The PDK used here is ASAP7 with modified .lib files: the timing, capacitance and power values were changed, while the .lef, .gds and wire RC files are unchanged. All results below are for the modified .lib, and differ from what the original PDK gives.

==> src/rtl/tdc_hit_stamper_pkg.sv <==
// Shared widths and FSM encodings for the TDC hit stamper, encoder and readout.
package tdc_hit_stamper_pkg;

  localparam int TDC_FINE_WIDTH   = 4;
  localparam int TDC_COARSE_WIDTH = 12;

  typedef enum logic [1:0] {
    IDLE    = 2'd0,
    CAPTURE = 2'd1,
    DEAD    = 2'd2
  } tdc_state_t;

endpackage

==> src/rtl/tdc_ts_fifo.sv <==
// Synchronous first-word-fall-through FIFO with level and full/empty flags.
// A push while full is accepted only when a pop frees the head slot in the
// same cycle; otherwise the push is ignored and the caller flags the drop.
module tdc_ts_fifo #(
  parameter int WIDTH = 16,
  parameter int DEPTH = 8
) (
  input  logic                     clk,
  input  logic                     rst,
  input  logic                     push,
  input  logic                     pop,
  input  logic [WIDTH-1:0]         wdata,
  output logic [WIDTH-1:0]         rdata,
  output logic [$clog2(DEPTH):0]   level,
  output logic                     full,
  output logic                     empty
);

  localparam int AW = $clog2(DEPTH);

  logic [WIDTH-1:0] mem [DEPTH];
  logic [AW-1:0]    wr_ptr;
  logic [AW-1:0]    rd_ptr;
  logic [AW:0]      count;
  logic             do_push;
  logic             do_pop;

  assign empty   = (count == '0);
  assign full    = (count == (AW+1)'(DEPTH));
  assign do_pop  = pop & ~empty;
  assign do_push = push & (~full | do_pop);
  assign rdata   = empty ? '0 : mem[rd_ptr];
  assign level   = count;

  // Storage write; contents need no reset since empty masks the head.
  always_ff @(posedge clk) begin
    if (do_push) mem[wr_ptr] <= wdata;
  end

  // Pointer and occupancy bookkeeping; pointers wrap since DEPTH is a power of two.
  always_ff @(posedge clk or posedge rst) begin
    if (rst) begin
      wr_ptr <= '0;
      rd_ptr <= '0;
      count  <= '0;
    end else begin
      if (do_push) wr_ptr <= wr_ptr + 1'b1;
      if (do_pop)  rd_ptr <= rd_ptr + 1'b1;
      case ({do_push, do_pop})
        2'b10:   count <= count + 1'b1;
        2'b01:   count <= count - 1'b1;
        default: count <= count;
      endcase
    end
  end

endmodule

==> src/rtl/tdc_hit_stamper.sv <==
// Hit detection, coarse time base and timestamp buffering for the TDC chain.
// A fresh rising edge of hit_flag latches the coarse count, opens the encoder
// for one CAPTURE cycle, queues {coarse, fine} and then ignores edges for
// DEAD_CYCLES cycles.
module tdc_hit_stamper
  import tdc_hit_stamper_pkg::*;
#(
  parameter int COARSE_WIDTH = TDC_COARSE_WIDTH,
  parameter int FINE_WIDTH   = TDC_FINE_WIDTH,
  parameter int FIFO_DEPTH   = 8,
  parameter int DEAD_CYCLES  = 2
) (
  input  logic                             clk,
  input  logic                             rst,
  input  logic                             enable,
  input  logic                             hit_flag,
  input  logic [FINE_WIDTH-1:0]            fine_bin,
  output logic                             enc_enable,
  output logic [COARSE_WIDTH+FINE_WIDTH-1:0] ts_data,
  output logic                             ts_valid,
  input  logic                             ts_ready,
  output logic [$clog2(FIFO_DEPTH):0]      fifo_level,
  output logic                             overflow,
  input  logic                             clear_ovf
);

  localparam int CNT_W = (DEAD_CYCLES > 1) ? $clog2(DEAD_CYCLES) : 1;

  tdc_state_t              state;
  tdc_state_t              state_nxt;
  logic [CNT_W-1:0]        cnt;
  logic [CNT_W-1:0]        cnt_nxt;
  logic [COARSE_WIDTH-1:0] coarse;
  logic [COARSE_WIDTH-1:0] coarse_cap;
  logic                    hit_prev;
  logic                    hit_edge;
  logic                    cap_load;
  logic                    push;
  logic                    pop;
  logic                    fifo_full;
  logic                    fifo_empty;
  logic                    drop;

  assign hit_edge = hit_flag & ~hit_prev;
  assign ts_valid = ~fifo_empty;
  assign pop      = ts_valid & ts_ready;
  assign drop     = push & fifo_full & ~pop;

  // Free-running coarse counter, held at zero while the block is disabled.
  always_ff @(posedge clk or posedge rst) begin
    if (rst)          coarse <= '0;
    else if (!enable) coarse <= '0;
    else              coarse <= coarse + 1'b1;
  end

  // Previous hit sample for rising-edge detection, tracked in every state.
  always_ff @(posedge clk or posedge rst) begin
    if (rst) hit_prev <= 1'b0;
    else     hit_prev <= hit_flag;
  end

  // Coarse time of the accepted edge, held until CAPTURE pushes it.
  always_ff @(posedge clk) begin
    if (cap_load) coarse_cap <= coarse;
  end

  // FSM state and dead-time counter registers.
  always_ff @(posedge clk or posedge rst) begin
    if (rst) begin
      state <= IDLE;
      cnt   <= '0;
    end else begin
      state <= state_nxt;
      cnt   <= cnt_nxt;
    end
  end

  // Next-state and CAPTURE outputs; disabling forces IDLE but lets a CAPTURE push.
  always_comb begin
    state_nxt  = state;
    cnt_nxt    = cnt;
    cap_load   = 1'b0;
    enc_enable = 1'b0;
    push       = 1'b0;
    case (state)
      IDLE: begin
        if (hit_edge && enable) begin
          cap_load  = 1'b1;
          state_nxt = CAPTURE;
        end
      end
      CAPTURE: begin
        enc_enable = 1'b1;
        push       = 1'b1;
        cnt_nxt    = CNT_W'(DEAD_CYCLES - 1);
        state_nxt  = DEAD;
      end
      DEAD: begin
        if (cnt == '0) state_nxt = IDLE;
        else           cnt_nxt   = cnt - 1'b1;
      end
      default: state_nxt = IDLE;
    endcase
    if (!enable) state_nxt = IDLE;
  end

  // Sticky overflow; a drop in the same cycle outranks the clear request.
  always_ff @(posedge clk or posedge rst) begin
    if (rst)            overflow <= 1'b0;
    else if (drop)      overflow <= 1'b1;
    else if (clear_ovf) overflow <= 1'b0;
  end

  tdc_ts_fifo #(
    .WIDTH (COARSE_WIDTH + FINE_WIDTH),
    .DEPTH (FIFO_DEPTH)
  ) u_fifo (
    .clk   (clk),
    .rst   (rst),
    .push  (push),
    .pop   (pop),
    .wdata ({coarse_cap, fine_bin}),
    .rdata (ts_data),
    .level (fifo_level),
    .full  (fifo_full),
    .empty (fifo_empty)
  );

endmodule

==> config.mk <==
export PLATFORM = asap7
export DESIGN_NAME = tdc_hit_stamper
export DESIGN_NICKNAME = d
export VERILOG_FILES = /design/src/rtl/tdc_hit_stamper_pkg.sv /design/src/rtl/tdc_ts_fifo.sv /design/src/rtl/tdc_hit_stamper.sv
export SDC_FILE = /design/constraint.sdc
export NUM_CORES = 1
export LEC_CHECK = 0
export ABC_AREA = 1
export BUFFER_PORTS_ARGS = -buffer_cell BUFx2_ASAP7_75t_R
export CORE_MARGIN = 2
export CORE_UTILIZATION = 55
export CORNER = TC
export DETAILED_ROUTE_END_ITERATION = 6
export PLACE_DENSITY = 0.74
export SYNTH_ARGS = -nofsm -noshare
export SYNTH_HDL_FRONTEND = slang
export SYNTH_SLANG_ARGS = --single-unit
export TC_NLDM_LIB_FILES = /design/modified/asap7sc7p5t_AO_RVT_TT_nldm_211120.lib /design/modified/asap7sc7p5t_INVBUF_RVT_TT_nldm_220122.lib /design/modified/asap7sc7p5t_OA_RVT_TT_nldm_211120.lib /design/modified/asap7sc7p5t_SIMPLE_RVT_TT_nldm_211120.lib /design/modified/asap7sc7p5t_SEQ_RVT_TT_nldm_220123.lib
==> constraint.sdc <==
# times in ps, capacitances in fF
create_clock -name clk -period 580 [get_ports clk]
set_input_delay 116 -clock clk [delete_from_list [all_inputs] [get_ports clk]]
set_output_delay 116 -clock clk [all_outputs]
set_load 10 [all_outputs]
==> asap7_excerpts/config.mk <==
# From asap7/config.mk (excerpt)
# A value set with ?= is a default, which the design's own settings replace.
export DONT_USE_CELLS          = *x1p*_ASAP7* *xp*_ASAP7*
export DONT_USE_CELLS          += SDF* ICG*
export MIN_ROUTING_LAYER       ?= M2
export MIN_CLK_ROUTING_LAYER   ?= M4
export MAX_ROUTING_LAYER       ?= M7
==> asap7_excerpts/tech.lef <==
# From asap7/lef/asap7_tech_1x_201209.lef (excerpt)
LAYER M1
  TYPE ROUTING ;
  DIRECTION VERTICAL ;
  PITCH 0.036 ;
  WIDTH 0.018 ;
END M1
LAYER M2
  TYPE ROUTING ;
  DIRECTION HORIZONTAL ;
  WIDTH 0.018 ;
  PITCH 0.045 0.036 ;
END M2
LAYER M3
  TYPE ROUTING ;
  DIRECTION VERTICAL ;
  PITCH 0.036 ;
  WIDTH 0.018 ;
END M3
LAYER M4
  TYPE ROUTING ;
  DIRECTION HORIZONTAL ;
  PITCH 0.048 ;
  WIDTH 0.024 ;
END M4
LAYER M5
  TYPE ROUTING ;
  DIRECTION VERTICAL ;
  PITCH 0.048 ;
  WIDTH 0.024 ;
END M5
LAYER M6
  TYPE ROUTING ;
  DIRECTION HORIZONTAL ;
  PITCH 0.064 ;
  WIDTH 0.032 ;
END M6
LAYER M7
  TYPE ROUTING ;
  DIRECTION VERTICAL ;
  PITCH 0.064 ;
  WIDTH 0.032 ;
  TYPE ROUTING ;
  DIRECTION VERTICAL ;
END M7
# From asap7/lef/asap7sc7p5t_28_R_1x_220121a.lef (excerpt)
SITE asap7sc7p5t
  CLASS CORE ;
  SIZE 0.054 BY 0.270 ;
END asap7sc7p5t
==> asap7_excerpts/setRC.tcl <==
# From asap7/setRC.tcl (excerpt)
# kohm/um and fF/um, for estimates until the routed wires are extracted.
set_layer_rc -layer M2 -resistance 4.62311E-02 -capacitance 1.84542E-01
set_layer_rc -layer M3 -resistance 3.63251E-02 -capacitance 1.53955E-01
set_layer_rc -layer M4 -resistance 2.03083E-02 -capacitance 1.89434E-01
set_layer_rc -layer M5 -resistance 1.93005E-02 -capacitance 1.71593E-01
set_layer_rc -layer M6 -resistance 1.18619E-02 -capacitance 1.76146E-01
set_layer_rc -layer M7 -resistance 1.25311E-02 -capacitance 1.47030E-01
set_wire_rc -signal -resistance 3.23151E-02 -capacitance 1.73323E-01
set_wire_rc -clock -resistance 5.13971E-02 -capacitance 1.44549E-01
==> asap7_excerpts/modified/cells.lib <==
/* modified .lib (not the original values) */
/* Excerpt of the modified library that the flow read. It holds, for a selection of cell families,
   the type with the most instances after synthesis (run 1). Some cells of the worst setup path
   after layout (run 1) are included. Some of that path's arcs have their delay table, with only the
   index points near the path's slews and loads. The other tables are samples, cut to their first
   index points. Units and nominal conditions, the same in each file, are given once. Other cells,
   attributes and tables are omitted. */
/* /design/modified/asap7sc7p5t_AO_RVT_TT_nldm_211120.lib (modified) */
library (asap7sc7p5t_AO_RVT_TT_nldm_211120) {
  delay_model : table_lookup;
  capacitive_load_unit (1,ff);
  leakage_power_unit : "1pW";
  time_unit : "1ps";
  voltage_unit : "1V";
  input_threshold_pct_fall : 50;
  input_threshold_pct_rise : 50;
  nom_voltage : 0.7;
  output_threshold_pct_fall : 50;
  output_threshold_pct_rise : 50;
  slew_lower_threshold_pct_fall : 10;
  slew_lower_threshold_pct_rise : 10;
  slew_upper_threshold_pct_fall : 90;
  slew_upper_threshold_pct_rise : 90;
  lu_table_template (delay_template_7x7_x1) {
    variable_1 : input_net_transition;
    variable_2 : total_output_net_capacitance;
  }
  power_lut_template (power_template_7x7_x1) {
    variable_1 : input_transition_time;
    variable_2 : total_output_net_capacitance;
  }
  cell (AO21x1_ASAP7_75t_R) {
    area : 0.08748;
    leakage_power () {
      value : 133.466;
    }
    pin (Y) {
      direction : output;
      function : "(A1 * A2) + (B)";
      timing () {
        related_pin : "A1";
        timing_sense : positive_unate;
        timing_type : combinational;
        cell_rise (delay_template_7x7_x1) {
          index_1 ("160, 320");
          index_2 ("0.72, 1.44, 2.88");
          values ( \
            "28.0979, 31.1216, 36.343", \
            "34.1953, 37.5291, 43.0143" \
          );
        }
      }
      internal_power () {
        related_pin : "B";
        when : "(!A1 * !A2)";
        rise_power (power_template_7x7_x1) {
          index_1 ("5, 10, 20");
          index_2 ("0.72, 1.44");
          values ( \
            "0.194058, 0.201842", \
            "0.186071, 0.193415", \
            "0.178245, 0.184435" \
          );
        }
      }
    }
    pin (A1) {
      direction : input;
      capacitance : 0.683911;
    }
    pin (A2) {
      direction : input;
      capacitance : 0.701125;
    }
    pin (B) {
      direction : input;
      capacitance : 0.702007;
    }
  }
}
/* /design/modified/asap7sc7p5t_INVBUF_RVT_TT_nldm_220122.lib (modified) */
library (asap7sc7p5t_INVBUF_RVT_TT_nldm_211120) {
  lu_table_template (delay_template_7x7_x1) {
    variable_1 : input_net_transition;
    variable_2 : total_output_net_capacitance;
  }
  cell (BUFx2_ASAP7_75t_R) {
    area : 0.0729;
    leakage_power () {
      value : 200.546;
    }
    pin (Y) {
      direction : output;
      function : "A";
      timing () {
        related_pin : "A";
        timing_sense : positive_unate;
        timing_type : combinational;
        cell_fall (delay_template_7x7_x1) {
          index_1 ("5, 10, 20, 40");
          index_2 ("5.76, 11.52, 23.04");
          values ( \
            "32.4044, 44.115, 66.9054", \
            "34.4706, 46.1818, 69.0139", \
            "38.7388, 50.5734, 73.3942", \
            "46.8339, 58.5923, 81.3116" \
          );
        }
      }
    }
    pin (A) {
      direction : input;
      capacitance : 0.566336;
    }
  }
  cell (INVx1_ASAP7_75t_R) {
    area : 0.04374;
    leakage_power () {
      value : 55.2515;
    }
    pin (Y) {
      direction : output;
      function : "!A";
    }
    pin (A) {
      direction : input;
      capacitance : 0.843102;
    }
  }
  cell (INVx2_ASAP7_75t_R) {
    area : 0.05832;
    pin (Y) {
      direction : output;
      function : "!A";
      timing () {
        related_pin : "A";
        timing_sense : negative_unate;
        timing_type : combinational;
        cell_rise (delay_template_7x7_x1) {
          index_1 ("20, 40, 80");
          index_2 ("23.04, 46.08, 92.16");
          values ( \
            "46.0097, 84.2453, 160.563", \
            "52.2306, 90.3672, 167.002", \
            "65.0816, 103.207, 179.659" \
          );
        }
      }
    }
    pin (A) {
      direction : input;
      capacitance : 1.62222;
    }
  }
}
/* /design/modified/asap7sc7p5t_OA_RVT_TT_nldm_211120.lib (modified) */
library (asap7sc7p5t_OA_RVT_TT_nldm_211120) {
  lu_table_template (delay_template_7x7_x1) {
    variable_1 : input_net_transition;
    variable_2 : total_output_net_capacitance;
  }
  cell (OA21x2_ASAP7_75t_R) {
    area : 0.10206;
    leakage_power () {
      value : 254.285;
    }
    pin (Y) {
      direction : output;
      function : "(A1 * B) + (A2 * B)";
      timing () {
        related_pin : "A1";
        timing_sense : positive_unate;
        timing_type : combinational;
        cell_rise (delay_template_7x7_x1) {
          index_1 ("5, 10, 20");
          index_2 ("1.44, 2.88");
          values ( \
            "17.459, 20.5115", \
            "18.7178, 21.7683", \
            "21.4578, 24.462" \
          );
        }
      }
    }
    pin (A1) {
      direction : input;
      capacitance : 0.665621;
    }
    pin (A2) {
      direction : input;
      capacitance : 0.701869;
    }
    pin (B) {
      direction : input;
      capacitance : 0.687185;
    }
  }
}
/* /design/modified/asap7sc7p5t_SIMPLE_RVT_TT_nldm_211120.lib (modified) */
library (asap7sc7p5t_SIMPLE_RVT_TT_nldm_211120) {
  lu_table_template (delay_template_7x7_x1) {
    variable_1 : input_net_transition;
    variable_2 : total_output_net_capacitance;
  }
  power_lut_template (power_template_7x7_x1) {
    variable_1 : input_transition_time;
    variable_2 : total_output_net_capacitance;
  }
  cell (AND3x1_ASAP7_75t_R) {
    area : 0.08748;
    leakage_power () {
      value : 94.7144;
    }
    pin (Y) {
      direction : output;
      function : "(A * B * C)";
      timing () {
        related_pin : "C";
        timing_sense : positive_unate;
        timing_type : combinational;
        cell_rise (delay_template_7x7_x1) {
          index_1 ("10, 20");
          index_2 ("0.72, 1.44");
          values ( \
            "24.0416, 27.7464", \
            "25.7754, 29.4706" \
          );
        }
      }
    }
    pin (A) {
      direction : input;
      capacitance : 0.560267;
    }
    pin (B) {
      direction : input;
      capacitance : 0.525364;
    }
    pin (C) {
      direction : input;
      capacitance : 0.524675;
    }
  }
  cell (FAx1_ASAP7_75t_R) {
    area : 0.20412;
    leakage_power () {
      value : 301.308;
    }
    pin (CON) {
      direction : output;
      function : "(!A * !B) + (!A * !CI) + (!B * !CI)";
      timing () {
        related_pin : "A";
        timing_sense : negative_unate;
        timing_type : combinational;
        cell_rise (delay_template_7x7_x1) {
          index_1 ("5, 10, 20");
          index_2 ("0.72, 1.44");
          values ( \
            "16.3206, 21.1082", \
            "17.6801, 22.5133", \
            "20.1126, 24.9399" \
          );
        }
      }
    }
    pin (SN) {
      direction : output;
      function : "(A * B * !CI) + (A * !B * CI) + (!A * B * CI) + (!A * !B * !CI)";
    }
    pin (A) {
      direction : input;
      capacitance : 2.32024;
    }
    pin (B) {
      direction : input;
      capacitance : 2.53582;
    }
    pin (CI) {
      direction : input;
      capacitance : 1.89796;
    }
  }
  cell (NAND2x1_ASAP7_75t_R) {
    area : 0.08748;
    leakage_power () {
      value : 139.59;
    }
    pin (Y) {
      direction : output;
      function : "(!A) + (!B)";
      timing () {
        related_pin : "A";
        timing_sense : negative_unate;
        timing_type : combinational;
        cell_rise (delay_template_7x7_x1) {
          index_1 ("5, 10");
          index_2 ("0.72, 1.44");
          values ( \
            "11.9337, 15.3425", \
            "13.9064, 17.4271" \
          );
        }
      }
    }
    pin (A) {
      direction : input;
      capacitance : 1.39616;
    }
    pin (B) {
      direction : input;
      capacitance : 1.39637;
    }
  }
  cell (NOR2x1_ASAP7_75t_R) {
    area : 0.08748;
    leakage_power () {
      value : 68.9328;
    }
    pin (Y) {
      direction : output;
      function : "(!A * !B)";
      timing () {
        related_pin : "A";
        timing_sense : negative_unate;
        timing_type : combinational;
        cell_fall (delay_template_7x7_x1) {
          index_1 ("10, 20, 40");
          index_2 ("0.72, 1.44, 2.88");
          values ( \
            "7.75476, 9.58248, 13.1091", \
            "10.1091, 12.1558, 15.7599", \
            "13.4008, 16.2725, 20.7681" \
          );
        }
      }
      internal_power () {
        related_pin : "B";
        rise_power (power_template_7x7_x1) {
          index_1 ("5, 10");
          index_2 ("0.72, 1.44, 2.88");
          values ( \
            "0.456162, 0.465102, 0.471526", \
            "0.4417, 0.455456, 0.459272" \
          );
        }
      }
    }
    pin (A) {
      direction : input;
      capacitance : 1.27173;
    }
    pin (B) {
      direction : input;
      capacitance : 1.29182;
    }
  }
  cell (TIEHIx1_ASAP7_75t_R) {
    area : 0.04374;
    leakage_power () {
      value : 1.47308;
    }
    pin (H) {
      direction : output;
      function : "1";
    }
  }
  cell (XOR2x2_ASAP7_75t_R) {
    area : 0.16038;
    leakage_power () {
      value : 201.008;
    }
    pin (Y) {
      direction : output;
      function : "(A * !B) + (!A * B)";
      timing () {
        related_pin : "A";
        timing_sense : positive_unate;
        timing_type : combinational;
        when : "!B";
        cell_rise (delay_template_7x7_x1) {
          index_1 ("5, 10");
          index_2 ("1.44, 2.88, 5.76");
          values ( \
            "30.2365, 35.3645, 44.153", \
            "31.8199, 36.9444, 45.7327" \
          );
        }
      }
    }
    pin (A) {
      direction : input;
      capacitance : 1.04975;
    }
    pin (B) {
      direction : input;
      capacitance : 1.10812;
    }
  }
}
/* /design/modified/asap7sc7p5t_SEQ_RVT_TT_nldm_220123.lib (modified) */
library (asap7sc7p5t_SEQ_RVT_TT_nldm_220123) {
  lu_table_template (delay_template_7x7) {
    variable_1 : input_net_transition;
    variable_2 : total_output_net_capacitance;
  }
  power_lut_template (passive_power_template_7x1) {
    variable_1 : input_transition_time;
  }
  cell (DFFASRHQNx1_ASAP7_75t_R) {
    area : 0.37908;
    pin (QN) {
      direction : output;
      function : "IQN";
      timing () {
        related_pin : "CLK";
        timing_sense : non_unate;
        timing_type : rising_edge;
        cell_fall (delay_template_7x7) {
          index_1 ("10, 20");
          index_2 ("2.88, 5.76");
          values ( \
            "75.8399, 90.612", \
            "79.5368, 94.3115" \
          );
        }
      }
    }
    pin (CLK) {
      direction : input;
      capacitance : 0.462899;
    }
    pin (D) {
      direction : input;
      capacitance : 0.561679;
    }
    pin (RESETN) {
      direction : input;
      capacitance : 0.73979;
    }
    pin (SETN) {
      direction : input;
      capacitance : 1.07945;
    }
    ff (IQN,IQNN) {
      clear : "!SETN";
      clocked_on : "CLK";
      next_state : "!D";
      preset : "!RESETN";
    }
  }
  cell (DFFHQNx1_ASAP7_75t_R) {
    area : 0.2916;
    leakage_power () {
      value : 195.276;
    }
    pin (QN) {
      direction : output;
      function : "IQN";
    }
    pin (CLK) {
      direction : input;
      capacitance : 0.474736;
      internal_power () {
        when : "(!D * !QN)";
        fall_power (passive_power_template_7x1) {
          index_1 ("5, 10");
          values ( \
            "0.866494, 0.861312" \
          );
        }
      }
    }
    pin (D) {
      direction : input;
      capacitance : 0.558822;
    }
    ff (IQN,IQNN) {
      clocked_on : "CLK";
      next_state : "!D";
    }
  }
}
(results with the modified .lib)
The excerpt's cells in the synthesized netlist (run 1)
{ "synth_cell_usage": {"columns": ["lib_cell", "n", "total_area_um2"], "rows": [
  ["AO21x1", 246, 21.520],
  ["NOR2x1", 182, 15.921],
  ["DFFHQNx1", 140, 40.824],
  ["INVx1", 44, 1.925],
  ["AND3x1", 41, 3.587],
  ["BUFx2", 41, 2.989],
  ["DFFASRHQNx1", 27, 10.235],
  ["OA21x2", 20, 2.041],
  ["NAND2x1", 9, 0.787],
  ["XOR2x2", 5, 0.802],
  ["INVx2", 4, 0.233],
  ["FAx1", 1, 0.204],
  ["TIEHIx1", 1, 0.044],
  ["other types (17)", 80, 10.702],
  ["total", 841, 111.814]
]} }

Worst setup path after layout (run 1), arc by arc
Extracted parasitics: loads include the wires, and delays are computed at the effective capacitance, not at the whole load.
{ "layout_path_start": {"path_kind": "flip-flop to output port", "launch_clk_at_ps": 107.1} }
{ "layout_path_arcs": {"columns": ["lib_cell", "arc", "edges", "wire_delay_in_ps", "in_slew_ps", "load_cap_fF", "cell_delay_ps", "out_arrival_ps"], "rows": [
  ["DFFASRHQNx1", "CLK to QN", "rise to fall", 0.0, 19.3, 3.58, 82.8, 189.8],
  ["INVx2", "A to Y", "fall to rise", 0.3, 48.1, 58.80, 87.7, 277.9],
  ["AO21x1", "A1 to Y", "rise to rise", 46.5, 280.8, 0.61, 32.2, 356.6],
  ["AND3x1", "C to Y", "rise to rise", 0.0, 12.5, 1.44, 28.1, 384.7],
  ["NOR2x1", "A to Y", "rise to fall", 0.2, 21.0, 1.49, 12.4, 397.3],
  ["BUFx2", "A to Y", "fall to fall", 0.4, 13.1, 10.33, 44.2, 441.8]
]} }
{ "layout_capture": {"arrival_ps": 443.3, "required_ps": 464.0, "slack_ps": 20.7} }

(results with the modified .lib)
==> results of run 1 <==
==> kinds of logic (layout without fill, tap and decap cells) <==
| group | count (synthesis) | in the layout | share of synthesized area |
|---|---|---|---|
| compound gates | 307 | 307 | 0.2522 |
| simple gates | 246 | 246 | 0.1991 |
| flops | 167 | 167 | 0.4566 |
| buf+inv | 114 | 122 | 0.08267 |
| xor+xnor | 5 | 5 | 0.007172 |
| fa+ha+maj | 1 | 1 | 0.001826 |
| other cells | 1 | 27 | 0.0003912 |
==> cell type report <==
cell class | instances | area, um^2 | share of cell area
tap | 104 | 3.033 | 0.02585
multi-input combinational | 559 | 51.47 | 0.4387
clock inverter | 5 | 0.3353 | 0.002858
tie | 27 | 1.181 | 0.01007
inverter | 49 | 2.245 | 0.01914
timing repair buffer | 41 | 3.237 | 0.02759
clock buffer | 27 | 4.768 | 0.04064
sequential | 167 | 51.06 | 0.4352
==> placed cells by master, fill, tap and decap left out <==
master and instances:
DFFHQNx1 140, NOR3x1 2, INVx3 4, AND3x4 3, AND2x2 3, AO32x1 17
INVx2 7, BUFx3 7, NAND2x1 9, FAx1 1, BUFx4 1, AOI21x1 10
AO21x2 10, NOR2x1 182, AND3x1 41, BUFx8 1, BUFx2 36, BUFx4f 1
BUFx6f 2, NAND3x1 1, INVx1 43, AO21x1 246, DFFASRHQNx1 27, AND4x1 2
XOR2x2 5, AND5x1 1, NOR2x2 1, BUFx10 20, OAI21x1 4, TIEHIx1 27
AND2x4 1, OA21x2 20
==> through the flow <==
stage	std cells	utilization	setup WS, ps	instance area [um^2]	power, mW
final	979	0.5884	20.67	117.3	2.571
after detailed placement	947	0.5628	153.3	112.2	2.272
after CTS	979	0.5884	36.22	117.3	2.574
after global routing	979	0.5884	5.345	117.3	2.628
after floorplan	867	-	180.9	113.0	2.166
after global placement	947	0.5628	156.1	112.2	2.261
==> path summary, 6_finish.rpt <==
check                                   from                 to  slack (ps)  depth (start not counted)
setup / recovery            u_fifo.rd_ptr[0]         ts_data[7]          21                          5
hold / removal                      hit_flag           hit_prev          11                          1
setup reg to reg                    state[0]  u_fifo.mem[1][15]         177                          7
hold reg to reg            u_fifo.mem[3][14]  u_fifo.mem[3][14]          67                          2
max in group asynchronous                rst   u_fifo.wr_ptr[2]         481                          2
min in group asynchronous                rst           state[0]          50                          2
==> sequential cells by signal, indices dropped and copies added (netlist names) <==
name / cells
cnt: 1
coarse: 12
coarse_cap: 12
hit_prev: 1
overflow: 1
state: 2
u_fifo.level: 4
u_fifo.mem: 128
u_fifo.rd_ptr: 3
u_fifo.wr_ptr: 3
==> per-layer routing <==
layer / vias to the layer above / wire length, um
M7: - / 3
M6: 3 / 4
M5: 3 / 51
M4: 69 / 157
M3: 424 / 1116
M2: 3942 / 829
M1: 2827 / -
==> power by group <==
group | switching [mW] | total (mW) | internal, mW
Combinational | 0.521 | 1.22 | 0.695
Clock | 0.126 | 0.317 | 0.191
Sequential | 0.131 | 1.04 | 0.905
Total | 0.779 | 2.57 | 1.79
==> metrics.csv, run 1 <==
metric;value;unit
fp.dieW;18.26;um
busiest_layer;M2;
leakage;88.24;nW
grt_max_degree;68;
synthMostInstantiatedCell;AO21x1;
hold_buffers;0;
die-area;333.4;um^2
synth_top_area_share;0.3651;
place_hpwl;1368;um
path_class;flop to output pin;
yosysUniqueCellTypes;30;
ys_top_cells_by_area;DFFHQNx1 37%, AO21x1 19%, NOR2x1 14%;
die_y;18.26;um
end_kind;output pin;
gr-usage-m2;0.1712;
grt.m4_usage;0.01577;
cts_tree;built;
clock_path_buffers;2;
cts_max_level;4;
synthesis.instances;841;
routabilityCongestion;0.5747;
arrival;443;ps
period_needed;559.3;ps
ant_nets;0;
vias;7268;
slowest_stage;INVx2;
grt-ovfl-total;0;
grt_pass1_wl;3418;um
tightest_slew;281.2;ps
numCtsBuffers;17;
port_buffers;32;
synth_flop_cell;DFFHQNx1;
wl_per_cell;2.208;um
worst-path-buf-inv;2;
synth_warnings;1;
route.detailed.drc;0;
ys_seq_elements;167;
synthTopCellsByCount;246 x AO21x1, 182 x NOR2x1, 140 x DFFHQNx1, 44 x INVx1;
pin_count;33;
worst_ep_required_time;464;ps
initial_core_util;0.5608;
grt_pass1_vias;6798;
layout-drive-gt1-share;0.1394;
final-setup-viol-count;0;
grtUsageTotal;0.07831;
totalWireLength;2162;um
area_growth;4.929;%
nets;873;
fin_crit_sh;0.9644;
crit_family;buffers and inverters;
grtUsagem3;0.1681;
startpoint_type;flop;
drtPass1Iterations;4;
hold_viol;0;
max_cap_violations;0;
maxSlewViolCount;0;
nFillCells;1013;
routed_via_density;7.424;
cts.sinks;167;
netlist_area;111.8;um^2
root_buffer;BUFx4;
ys_seq_area_frac;0.4566;
fmax;1788;MHz
grt_setup_unrepaired;false;
critical-path-max-stage-delay;88;ps
status;complete, no violations;
relSlewSlack;0.1213;
clk_latency;109;ps
setup_tns;0;ps
cp_cell_sequence;INVx2, AO21x1, AND3x1, NOR2x1, BUFx2;
power_density;21910;nW/um^2
coreArea;199.4;um^2
critPathMaxFanout;67;
row_count;52;
hold_class;input port to flop;
synth_area_per_cell;0.1330;um^2
yosys.area.top_type;DFFHQNx1;
ys_async_sr_fraction;0.1617;
cts_resized;0;
diodes;0;
peakVddDrop;6303;uV
postCtsSetupBuffers;0;
clk_pin_slew;20;ps
dr.first_iter.drc_count;178;
hold-worst-slack;10.76;ps
skew;7.590;ps
Note: power is estimated with default switching activity, not from simulation.
==> run 2: changes to the inputs <==
- clock period: 580 -> 710 ps (I/O delays scaled with it)
(results with the modified .lib)
==> metrics.csv, run 2 (synthesis gave the netlist of run 1 again) <==
metric;value;unit;change
max_cap_violations;0;;unchanged
numCtsBuffers;17;;unchanged
grt_setup_unrepaired;false;;
worst_ep_required_time;568;ps;+104 ps
startpoint_type;flop;;
leakage;85.71;nW;-2.9%
cts_max_level;4;;unchanged
clock_path_buffers;2;;unchanged
end_kind;output pin;;
postCtsSetupBuffers;0;;unchanged
skew;7.849;ps;+0.2585 ps
peakVddDrop;4812;uV;-24%
root_buffer;BUFx4;;
totalWireLength;2049;um;-5.2%
tightest_slew;268.0;ps;-13.20 ps
largest-register;u_fifo.mem;;
wl_per_cell;2.102;um;-4.8%
layout-drive-gt1-share;0.1355;;-0.003952
grt_max_degree;68;;unchanged
cts_resized;0;;unchanged
drtPass1Iterations;4;;unchanged
fmax;1672;MHz;
power_density;17920;nW/um^2;-18%
final-setup-viol-count;0;;unchanged
nets;869;;-0.46%
hold_class;input port to flop;;
routabilityCongestion;0.5666;;-1.4%
ant_nets;0;;unchanged
port_buffers;32;;unchanged
final_common_cell;AO21x1;;
path_class;flop to output pin;;
largest_reg_flops;128;;unchanged
maxSlewViolCount;0;;unchanged
coreArea;199.4;um^2;unchanged
grt-ovfl-total;0;;unchanged
reg_top3;u_fifo.mem: 128 flops, coarse: 12 flops, coarse_cap: 12 flops;;
vias;7216;;-0.72%
row_count;52;;unchanged
die-area;333.4;um^2;unchanged
clk_latency;108;ps;about the same
die_y;18.26;um;unchanged
mostFrequentLayoutCells;246 x AO21x1, 182 x NOR2x1, 140 x DFFHQNx1, 43 x INVx1, 41 x AND3x1;;
initial_core_util;0.5608;;unchanged
hold_viol;0;;unchanged
grt_pass1_vias;6636;;-2.4%
dr.first_iter.drc_count;177;;-0.56%
fin_crit_sh;0.8422;;
area_growth;4.173;%;
setup_tns;0;ps;unchanged
fin_util;0.5842;;-0.004241
period_needed;598.0;ps;
pin_count;33;;unchanged
cts.sinks;167;;unchanged
clk_pin_slew;22;ps;+2 ps
arrival;456;ps;+13 ps
critPathMaxFanout;64;;-4.5%
routed_via_density;7.401;;-0.31%
fp.dieW;18.26;um;unchanged
place_hpwl;1320;um;-3.5%
route.detailed.drc;0;;unchanged
diodes;0;;unchanged
grtUsageTotal;0.07423;;-0.004083
cts_tree;built;;
relSlewSlack;0.1625;;+0.04124
grt_pass1_wl;3316;um;-3.0%
nFillCells;1008;;-0.49%
hold_buffers;0;;unchanged
status;complete, no violations;;
[run 2: cell types whose count changed in the layout (fill, tap and decap cells not counted), sizes merged]
cell,before,now
BUF,68,55
INV,54,63
[run 2: cell type report]
cell class                 instances  area [um^2]  area share
multi-input combinational        559        51.47      0.4419
sequential                       167        51.06      0.4384
clock buffer                      18        3.572     0.03067
tap                              104        3.033     0.02604
timing repair buffer              37        2.770     0.02378
inverter                          49        2.245     0.01928
tie                               27        1.181     0.01014
clock inverter                    14        1.152    0.009889
[run 2: final timing paths]
path	slack (ps)	from	endpoint	depth (start not counted)
worst max-delay path	112	u_fifo.rd_ptr[0]	ts_data[6]	6
worst min-delay path	36	hit_flag	hit_prev	1
worst max register to register	277	state[0]	u_fifo.mem[1][9]	7
worst min register to register	66	coarse[1]	coarse_cap[1]	1
max in group asynchronous	584	rst	u_fifo.level[0]	2
min in group asynchronous	73	rst	u_fifo.level[3]	2
[run 2: through the flow]
step / hold WS (ps) / cell area [um^2] / total power [mW] / instances / worst slack (ps)
2_1_floorplan: 63.74 / 113.0 / 1.770 / 867 / 284.9
3_3_place_gp: 65.80 / 111.8 / 1.847 / 943 / 235.1
3_5_place_dp: 66.37 / 111.8 / 1.857 / 943 / 228.1
4_1_cts: 32.33 / 116.5 / 2.089 / 975 / 118.7
5_1_grt: 29.05 / 116.5 / 2.133 / 975 / 101.2
6_report: 36.03 / 116.5 / 2.088 / 975 / 112.0
[run 2: critical path: stages, from the launching register on]
cell and delay (ps):
DFFASRHQNx1 76, BUFx3 83, AO21x1 45, AO21x1 19, AO32x1 31, NOR2x1 9, BUFx2 44
[run 2: report_power, final]
| group | internal [mW] | switching [mW] | total, mW | leakage, nW |
|---|---|---|---|---|
| Combinational | 0.572 | 0.420 | 0.992 | 45.7 |
| Clock | 0.129 | 0.117 | 0.246 | 9.26 |
| Sequential | 0.739 | 0.112 | 0.851 | 30.8 |
| Total | 1.44 | 0.648 | 2.09 | 85.7 |
[run 2: routing by layer]
| layer | track usage | up-vias | routed length [um] |
|---|---|---|---|
| M7 | 0 | - | 0 |
| M2 | 0.1680 | 3998 | 812 |
| M3 | 0.1567 | 352 | 1067 |
| M5 | 0.01775 | 0 | 36 |
| M1 | - | 2819 | - |
| M6 | 0 | 0 | 0 |
| M4 | 0.01611 | 47 | 132 |
==> run 3: changes to the inputs <==
- PLACE_DENSITY: 0.74 -> 0.77
- clock period: 710 -> 490 ps (I/O delays scaled with it)
(results with the modified .lib)
==> metrics.csv, run 3 (synthesis gave the netlist of run 1 again) <==
metric;value;unit;change
grt-ovfl-total;0;;unchanged
dr.first_iter.drc_count;209;;+18%
power_density;25840;nW/um^2;+44%
place_hpwl;1312;um;-0.64%
dpl.cell_count;954;;+1.2%
numCtsBuffers;17;;unchanged
routabilityCongestion;0.5603;;-1.1%
worst_slack;13.39;ps;-98.63 ps
period_needed;476.6;ps;
worst-path-buf-inv;4;;+2
largest_reg_flops;128;;unchanged
hold-worst-slack;11.18;ps;-24.85 ps
startpoint_type;flop;;
critical-path-max-stage-delay;68;ps;-14 ps
vias;7259;;+0.60%
slowest_stage;DFFASRHQNx1;;
clk_latency;107;ps;about the same
critPathMaxFanout;18;;-72%
status;complete, no violations;;
max_cap_violations;0;;unchanged
nFillCells;1057;;+4.9%
area_growth;6.559;%;
pin_count;33;;unchanged
fmax;2098;MHz;
seqCellArea;51.06;um^2;unchanged
reg_top3;u_fifo.mem: 128 flops, coarse: 12 flops, coarse_cap: 12 flops;;
hold_viol;0;;unchanged
relSlewSlack;0.3716;;+0.2091
crit_family;buffers and inverters;;
fin_crit_sh;0.9727;;
diodes;0;;unchanged
grt_max_degree;34;;-50%
rrSetupSlack;116;ps;-161 ps
die-area;333.4;um^2;unchanged
grt_setup_unrepaired;false;;
arrival;379;ps;-77 ps
worst_ep_required_time;392;ps;-176 ps
fp.dieW;18.26;um;unchanged
startpoint;u_fifo.rd_ptr[0];;
pre_cts_ws;94.60;ps;-133.5 ps
leakage;92.01;nW;+7.4%
root_buffer;BUFx4;;
hold_class;input port to flop;;
p_total;3.078;mW;+47%
routed_via_density;7.325;;-1.0%
maxSlewViolCount;0;;unchanged
path_class;flop to output pin;;
ant_nets;0;;unchanged
path_common_cell;BUFx6f;;
clk_pin_slew;20;ps;-2 ps
layout-drive-gt1-share;0.1545;;+0.01898
largest-register;u_fifo.mem;;
r2r-end;u_fifo.mem[6][9];;
die_y;18.26;um;unchanged
final_cells;991;;+1.6%
setup_tns;0;ps;unchanged
critPathCapture;ts_data[9];;
skew;6.341;ps;-1.508 ps
mostFrequentLayoutCells;246 x AO21x1, 180 x NOR2x1, 140 x DFFHQNx1, 42 x INVx1, 41 x AND3x1;;
grt_pass1_vias;6473;;-2.5%
cts.sinks;167;;unchanged
initial_core_util;0.5608;;unchanged
cts_max_level;4;;unchanged
clock_path_buffers;2;;unchanged
cp_cell_sequence;BUFx6f, INVx3, BUFx6f, AO21x1, AND3x1, NOR2x1, BUFx2;;
totalWireLength;2096;um;+2.3%
final-setup-viol-count;0;;unchanged
wl_per_cell;2.115;um;+0.64%
grtUsageTotal;0.07527;;+0.001039
end_kind;output pin;;
nets;885;;+1.8%
grt_pass1_wl;3291;um;-0.75%
r2r_start;state[0];;
row_count;52;;unchanged
coreArea;199.4;um^2;unchanged
drtPass1Iterations;4;;unchanged
final_common_cell;AO21x1;;
worst_r2r_path_depth;7;;unchanged
cts_tree;built;;
route.detailed.drc;0;;unchanged
tightest_slew;201.1;ps;-66.90 ps
port_buffers;32;;unchanged
multi_input_area;51.58;um^2;+0.23%
peakVddDrop;6417;uV;+33%
worst-path-stages;7;;+1
-- run 3: cell count changes in the layout (fill, tap and decap cells not counted), sizes merged --
cell	previous run	this run
BUF	55	76
INV	63	58
-- run 3: metrics by stage --
| step | util | instance area, um^2 |
|---|---|---|
| finish | 0.5975 | 119.1 |
| global route | 0.5975 | 119.1 |
| CTS | 0.5959 | 118.8 |
| detailed placement | 0.5668 | 113.0 |
| global placement | 0.5668 | 113.0 |
| floorplan | - | 113.0 |
-- run 3: power by group --
group / internal, mW / total (mW) / switching, mW
clock: 0.224 / 0.380 / 0.156
combinational: 0.850 / 1.47 / 0.623
sequential: 1.07 / 1.23 / 0.155
total: 2.14 / 3.08 / 0.934
-- run 3: final cells by class --
| type | instances | share of cell area |
|---|---|---|
| multi-input cells | 559 | 0.4329 |
| flip-flops and latches | 167 | 0.4285 |
| repair buffers | 52 | 0.04014 |
| clock buffers | 24 | 0.03855 |
| well taps | 104 | 0.02545 |
| inverters | 49 | 0.01909 |
| tie cells | 27 | 0.009912 |
| clock inverters | 8 | 0.004895 |
| repair inverters | 1 | 0.0004895 |
-- run 3: what timing repair did --
action / in CTS / in global routing
resized for setup: 9 / 14
hold buffers: 1 / 0
endpoints found under the setup margin: 16 / 16
gates cloned: 2 / 0
setup buffers: 2 / 0
endpoints found under the hold margin: 1 / 0
-- run 3: worst min-delay path by stage --
stage	startpoint	to	slack (ps)	cells after the start
floorplan	u_fifo.mem[3][10]	u_fifo.mem[3][10]	64	2
global placement	coarse[6]	coarse_cap[6]	68	1
detailed placement	u_fifo.mem[3][4]	u_fifo.mem[3][4]	69	2
CTS	clear_ovf	overflow	8	3
global route	clear_ovf	overflow	5	3
finish	clear_ovf	overflow	11	3
-- run 3: metal layers --
metal,GRT usage,vias up,wire [um]
M1,-,2851,-
M2,0.1759,3982,827
M3,0.1517,384,1033
M4,0.02060,42,195
M5,0.01704,0,40
M6,0,0,0
M7,0,-,0
-- run 3: worst reg2reg max path: stages, from the launching register on --
cell,delay (ps)
DFFASRHQNx1,87
NOR2x2,21
INVx3,13
AOI21x1,67
AND3x1,85
BUFx3,59
NOR2x1,17
AO21x1,19
